### config.mk
export PLATFORM = asap7
export DESIGN_NAME = serializer_vrtl
export DESIGN_NICKNAME = d
export VERILOG_FILES = /design/src/rtl/serializer_vrtl.sv
export SDC_FILE = /design/constraint.sdc
export NUM_CORES = 1
export LEC_CHECK = 0
export ABC_AREA = 1
export ABC_CLOCK_PERIOD_IN_PS = 670
export BUFFER_PORTS_ARGS = -buffer_cell BUFx2_ASAP7_75t_R
export CAP_MARGIN = 20
export CORE_MARGIN = 1
export CORE_UTILIZATION = 63
export CORNER = TC
export CTS_CLUSTER_SIZE = 10
export DETAILED_ROUTE_END_ITERATION = 10
export GPL_ROUTABILITY_DRIVEN = 0
export PLACE_DENSITY_LB_ADDON = 0.05
export SLEW_MARGIN = 10
export SYNTH_ARGS = -nofsm -noshare
export SYNTH_HDL_FRONTEND = slang
export SYNTH_HIERARCHICAL = 1
export SYNTH_MINIMUM_KEEP_SIZE = 0
export SYNTH_SLANG_ARGS = --single-unit
### constraint.sdc
# times in ps, capacitances in fF
create_clock -name clk -period 670 [get_ports clk]
set_clock_uncertainty 20 [all_clocks]
set_input_delay 134 -clock clk [delete_from_list [all_inputs] [get_ports clk]]
set_output_delay 134 -clock clk [all_outputs]
set_load 0.5 [all_outputs]
### src/rtl/serializer_vrtl.sv
// Parallel-to-serial converter: one N_SAMPLES-word frame in, N_SAMPLES
// BIT_WIDTH words out on a val/rdy stream, index 0 first, no bubble between frames.

module serializer_vrtl_word #(
  parameter int BIT_WIDTH = 32
) (
  input  logic                 clk,
  input  logic                 reset,
  input  logic                 load,
  input  logic [BIT_WIDTH-1:0] d,
  output logic [BIT_WIDTH-1:0] q
);

  always_ff @(posedge clk) begin
    if (reset)     q <= '0;
    else if (load) q <= d;
  end

endmodule

module serializer_vrtl #(
  parameter int N_SAMPLES = 8,
  parameter int BIT_WIDTH = 32
) (
  input  logic                 clk,
  input  logic                 reset,
  input  logic                 recv_val,
  output logic                 recv_rdy,
  input  logic [BIT_WIDTH-1:0] recv_msg [N_SAMPLES],
  output logic                 send_val,
  input  logic                 send_rdy,
  output logic [BIT_WIDTH-1:0] send_msg
);

  localparam int IW = $clog2(N_SAMPLES);
  localparam logic [0:0] IDLE = 1'b0;
  localparam logic [0:0] SEND = 1'b1;
  localparam logic [IW-1:0] LAST_IDX = IW'(N_SAMPLES - 1);

  logic [0:0]           state;
  logic [IW-1:0]        idx;
  logic [BIT_WIDTH-1:0] words [N_SAMPLES];
  logic                 accept, xfer, last;

  assign last     = (idx == LAST_IDX);
  assign send_val = (state == SEND);
  // Ready in SEND only as the last word leaves, so the next frame lands with no gap.
  assign recv_rdy = (state == IDLE) | (last & send_rdy);
  assign accept   = recv_val & recv_rdy;
  assign xfer     = send_val & send_rdy;
  assign send_msg = words[idx];

  for (genvar i = 0; i < N_SAMPLES; i++) begin : g_word
    serializer_vrtl_word #(.BIT_WIDTH(BIT_WIDTH)) u_word (
      .clk   (clk),
      .reset (reset),
      .load  (accept),
      .d     (recv_msg[i]),
      .q     (words[i])
    );
  end

  always_ff @(posedge clk) begin
    if (reset) begin
      state <= IDLE;
      idx   <= '0;
    end else begin
      case (state)
        IDLE: begin
          if (accept) begin
            state <= SEND;
            idx   <= '0;
          end
        end
        default: begin
          if (xfer) begin
            if (!last) begin
              idx <= idx + 1'b1;
            end else begin
              idx   <= '0;
              state <= accept ? SEND : IDLE;
            end
          end
        end
      endcase
    end
  end

endmodule

==> flow_summary.json <==
{
  "slowest_stage": "BUFx10",
  "start_kind": "register",
  "nets": 2407,
  "finalNonFillerCells": 2317,
  "place_inst": 2261,
  "power_density_nw_per_um2": 4431,
  "cts_tree": "built",
  "rsz0062_at_grt": "no",
  "cts.sinks": 260,
  "drt-m2-wl_um": 2153,
  "power_mw": 1.228,
  "synth_top_area_share_pct": 28.84,
  "rrSetupSlack_ps": 67,
  "cp-end-kind": "register",
  "num_vias": 15640,
  "critPathBufInv": 2,
  "synth_common_cells": "480 x NOR2x2, 387 x OAI21x1, 260 x DFFHQNx1, 260 x INVx1, 163 x NAND2x1",
  "syn_nets": 2195,
  "htree_levels": 2,
  "grt_usage_pct": 12.78,
  "first_iter_violations": 241,
  "hold_depth": 3,
  "die-area_um2": 502.9,
  "synthArstFlopShare_pct": 0,
  "ff2ff_path_depth": 8,
  "hold_viol": 0,
  "synth.most_common_cell": "NOR2x2",
  "tightestPinTransition_ps": 351.5,
  "cts_root_buf": "BUFx4",
  "die_h_um": 22.43,
  "wl_per_cell_um": 2.252,
  "synth_cells": 1935,
  "postCtsSetupBuffers": 0,
  "synth_seq_cells": 260,
  "violations": "slew limit",
  "clkTransAtPathRegs_ps": 15,
  "cts_resized": 0,
  "clk_latency_ps": 97,
  "critPathMaxStageDelay_ps": 76,
  "synth_cell_types": 23,
  "syn_area_um2": 262.9,
  "cp_cell_sequence": "BUFx10 -> NOR2x1 -> NAND2x1 -> OAI21x1 -> AND2x2 -> BUFx10 -> OAI21x1 -> NOR2x2",
  "critical-path-top-delay-family": "simple AND/OR/NAND/NOR gates",
  "grt_max_degree": 131,
  "std_cell_rows": 75,
  "period_share_pct": 89.95,
  "cts_hold_buf": 0,
  "post_dp_cell_area_um2": 269.3,
  "r2r_start": "idx[0]",
  "die_w_um": 22.43,
  "yosysWarnings": 40,
  "path_max_fanout": 130,
  "p_leak_nw": 222.0,
  "cts_buffers": 34,
  "drc": 0,
  "vias_per_cell": 6.750,
  "vdd_ir_drop_max_mv": 1.761,
  "drv_cap": 0,
  "overflow": 0,
  "first_pass_iters": 3,
  "synthTopCellsByArea": "DFFHQNx1 29%, NOR2x2 27%, OAI21x1 17%, NAND2x1 5.4%, NOR2x1 5.4%",
  "status": "complete, but fails checks",
  "synth_top_area_cell": "DFFHQNx1",
  "synth_flop_cell": "DFFHQNx1",
  "setup_violations": 0,
  "setup_tns_ps": 0,
  "grt_pass1_vias": 14873,
  "worstPathArrival_ps": 670,
  "slew_violations": 30,
  "wl_m4_um": 466,
  "wl_um": 5219,
  "critical_path_required_ps": 737,
  "ios": 294,
  "post-route-min-period_ps": 602.7,
  "relSlewSlack_pct": -9.833,
  "r2r-end": "g_word[0].u_word/q[18]",
  "clockBufferDepth": 3,
  "grt_first_pass_wirelength_um": 8145,
  "diodes": 0,
  "holdWs_ps": 40.02,
  "hold_path_startpoint": "recv_msg[127]",
  "min_to": "g_word[4].u_word/q[31]",
  "syn_area_per_cell_um2": 0.1358,
  "path_class": "register to register",
  "max_freq_mhz": 1659,
  "wl_m3_um": 2407,
  "dp_hpwl_um": 3901,
  "drive_gt1_share_pct": 40.01,
  "hold_path.class": "primary input to register",
  "initial_core_util_pct": 63.76,
  "syn_to_final_growth_pct": 5.402,
  "port_buffers": 293,
  "ant_nets": 0,
  "design_area_um2": 277.1,
  "ys_seq_area_share_pct": 28.84,
  "core_area_um2": 412.3
}
-- registers in the layout, indices dropped and copies added (netlist names) --
name             flops
g_word.u_word/q    256
send_val             1
idx                  3
-- cell families after synthesis --
group                  after synthesis  share of synthesized area [%]
AND/OR/NAND/NOR                    810                          37.61
AO/OA/AOI/OAI                      455                          20.18
buffers and inverters              409                          13.31
flip-flops                         260                          28.84
XOR/XNOR                             1                        0.06101
-- cell type report --
cell class,instances,area [µm²]
flip-flops and latches,260,75.89
inverters,278,13.63
repair buffers,307,23.34
well taps,150,4.374
clock inverters,1,0.07290
fillers,2238,135.2
clock buffers,55,7.698
multi-input cells,1266,152.1
-- power breakdown --
| group | switching [mW] | internal, mW | total, mW |
|---|---|---|---|
| registers | 0.00984 | 0.504 | 0.514 |
| logic | 0.224 | 0.114 | 0.338 |
| clock network | 0.167 | 0.209 | 0.376 |
-- worst min-delay path, delay by kind of cell --
family                 cells  cell delay [ps]
and+or+nand+nor            2               21
buffers and inverters      1               15
-- worst max-delay path by stage --
stage | endpoint | from | slack, ps | cells past startpoint
2_1_floorplan | g_word[0].u_word/q[0] | send_rdy | 321 | 7
3_3_place_gp | g_word[3].u_word/q[26] | idx[0] | 156 | 9
3_5_place_dp | g_word[3].u_word/q[25] | idx[0] | 151 | 9
4_1_cts | send_msg[12] | idx[0] | 76 | 7
5_1_grt | send_msg[12] | idx[0] | 57 | 7
6_report | g_word[0].u_word/q[18] | idx[0] | 67 | 8
-- cells in the final DEF, fill, tap and decap left out --
cell,n
NOR2x2,480
OAI21x1,387
BUFx2,304
INVx1,260
DFFHQNx1,257
NAND2x1,163
NOR2x1,162
AOI21x1,67
BUFx8,30
INVx3,9
BUFx4f,8
INVx11,8
BUFx6f,7
BUFx4,5
BUFx10,4
BUFx3,4
AND2x2,2
OR3x1,2
DFFHQNx3,2
INVx5,1
INVx2,1
AO21x1,1
AND3x1,1
XOR2x2,1
DFFHQNx2,1
-- through the flow --
stage / utilization [%] / setup WS [ps]
floorplan: - / 320.6
global placement: 65.32 / 155.9
detailed placement: 65.32 / 151.4
CTS: 67.21 / 75.67
global route: 67.21 / 57.06
finish: 67.21 / 67.30
-- layer usage --
| layer | share of wire [%] | GRT usage, % |
|---|---|---|
| M2 | 41 | 31.70 |
| M3 | 46 | 23.93 |
| M4 | 8.9 | 3.802 |
| M5 | 3.7 | 3.238 |
| M6 | 0 | 0 |
| M7 | 0 | 0 |
Note: power is estimated with default switching activity, not from simulation.
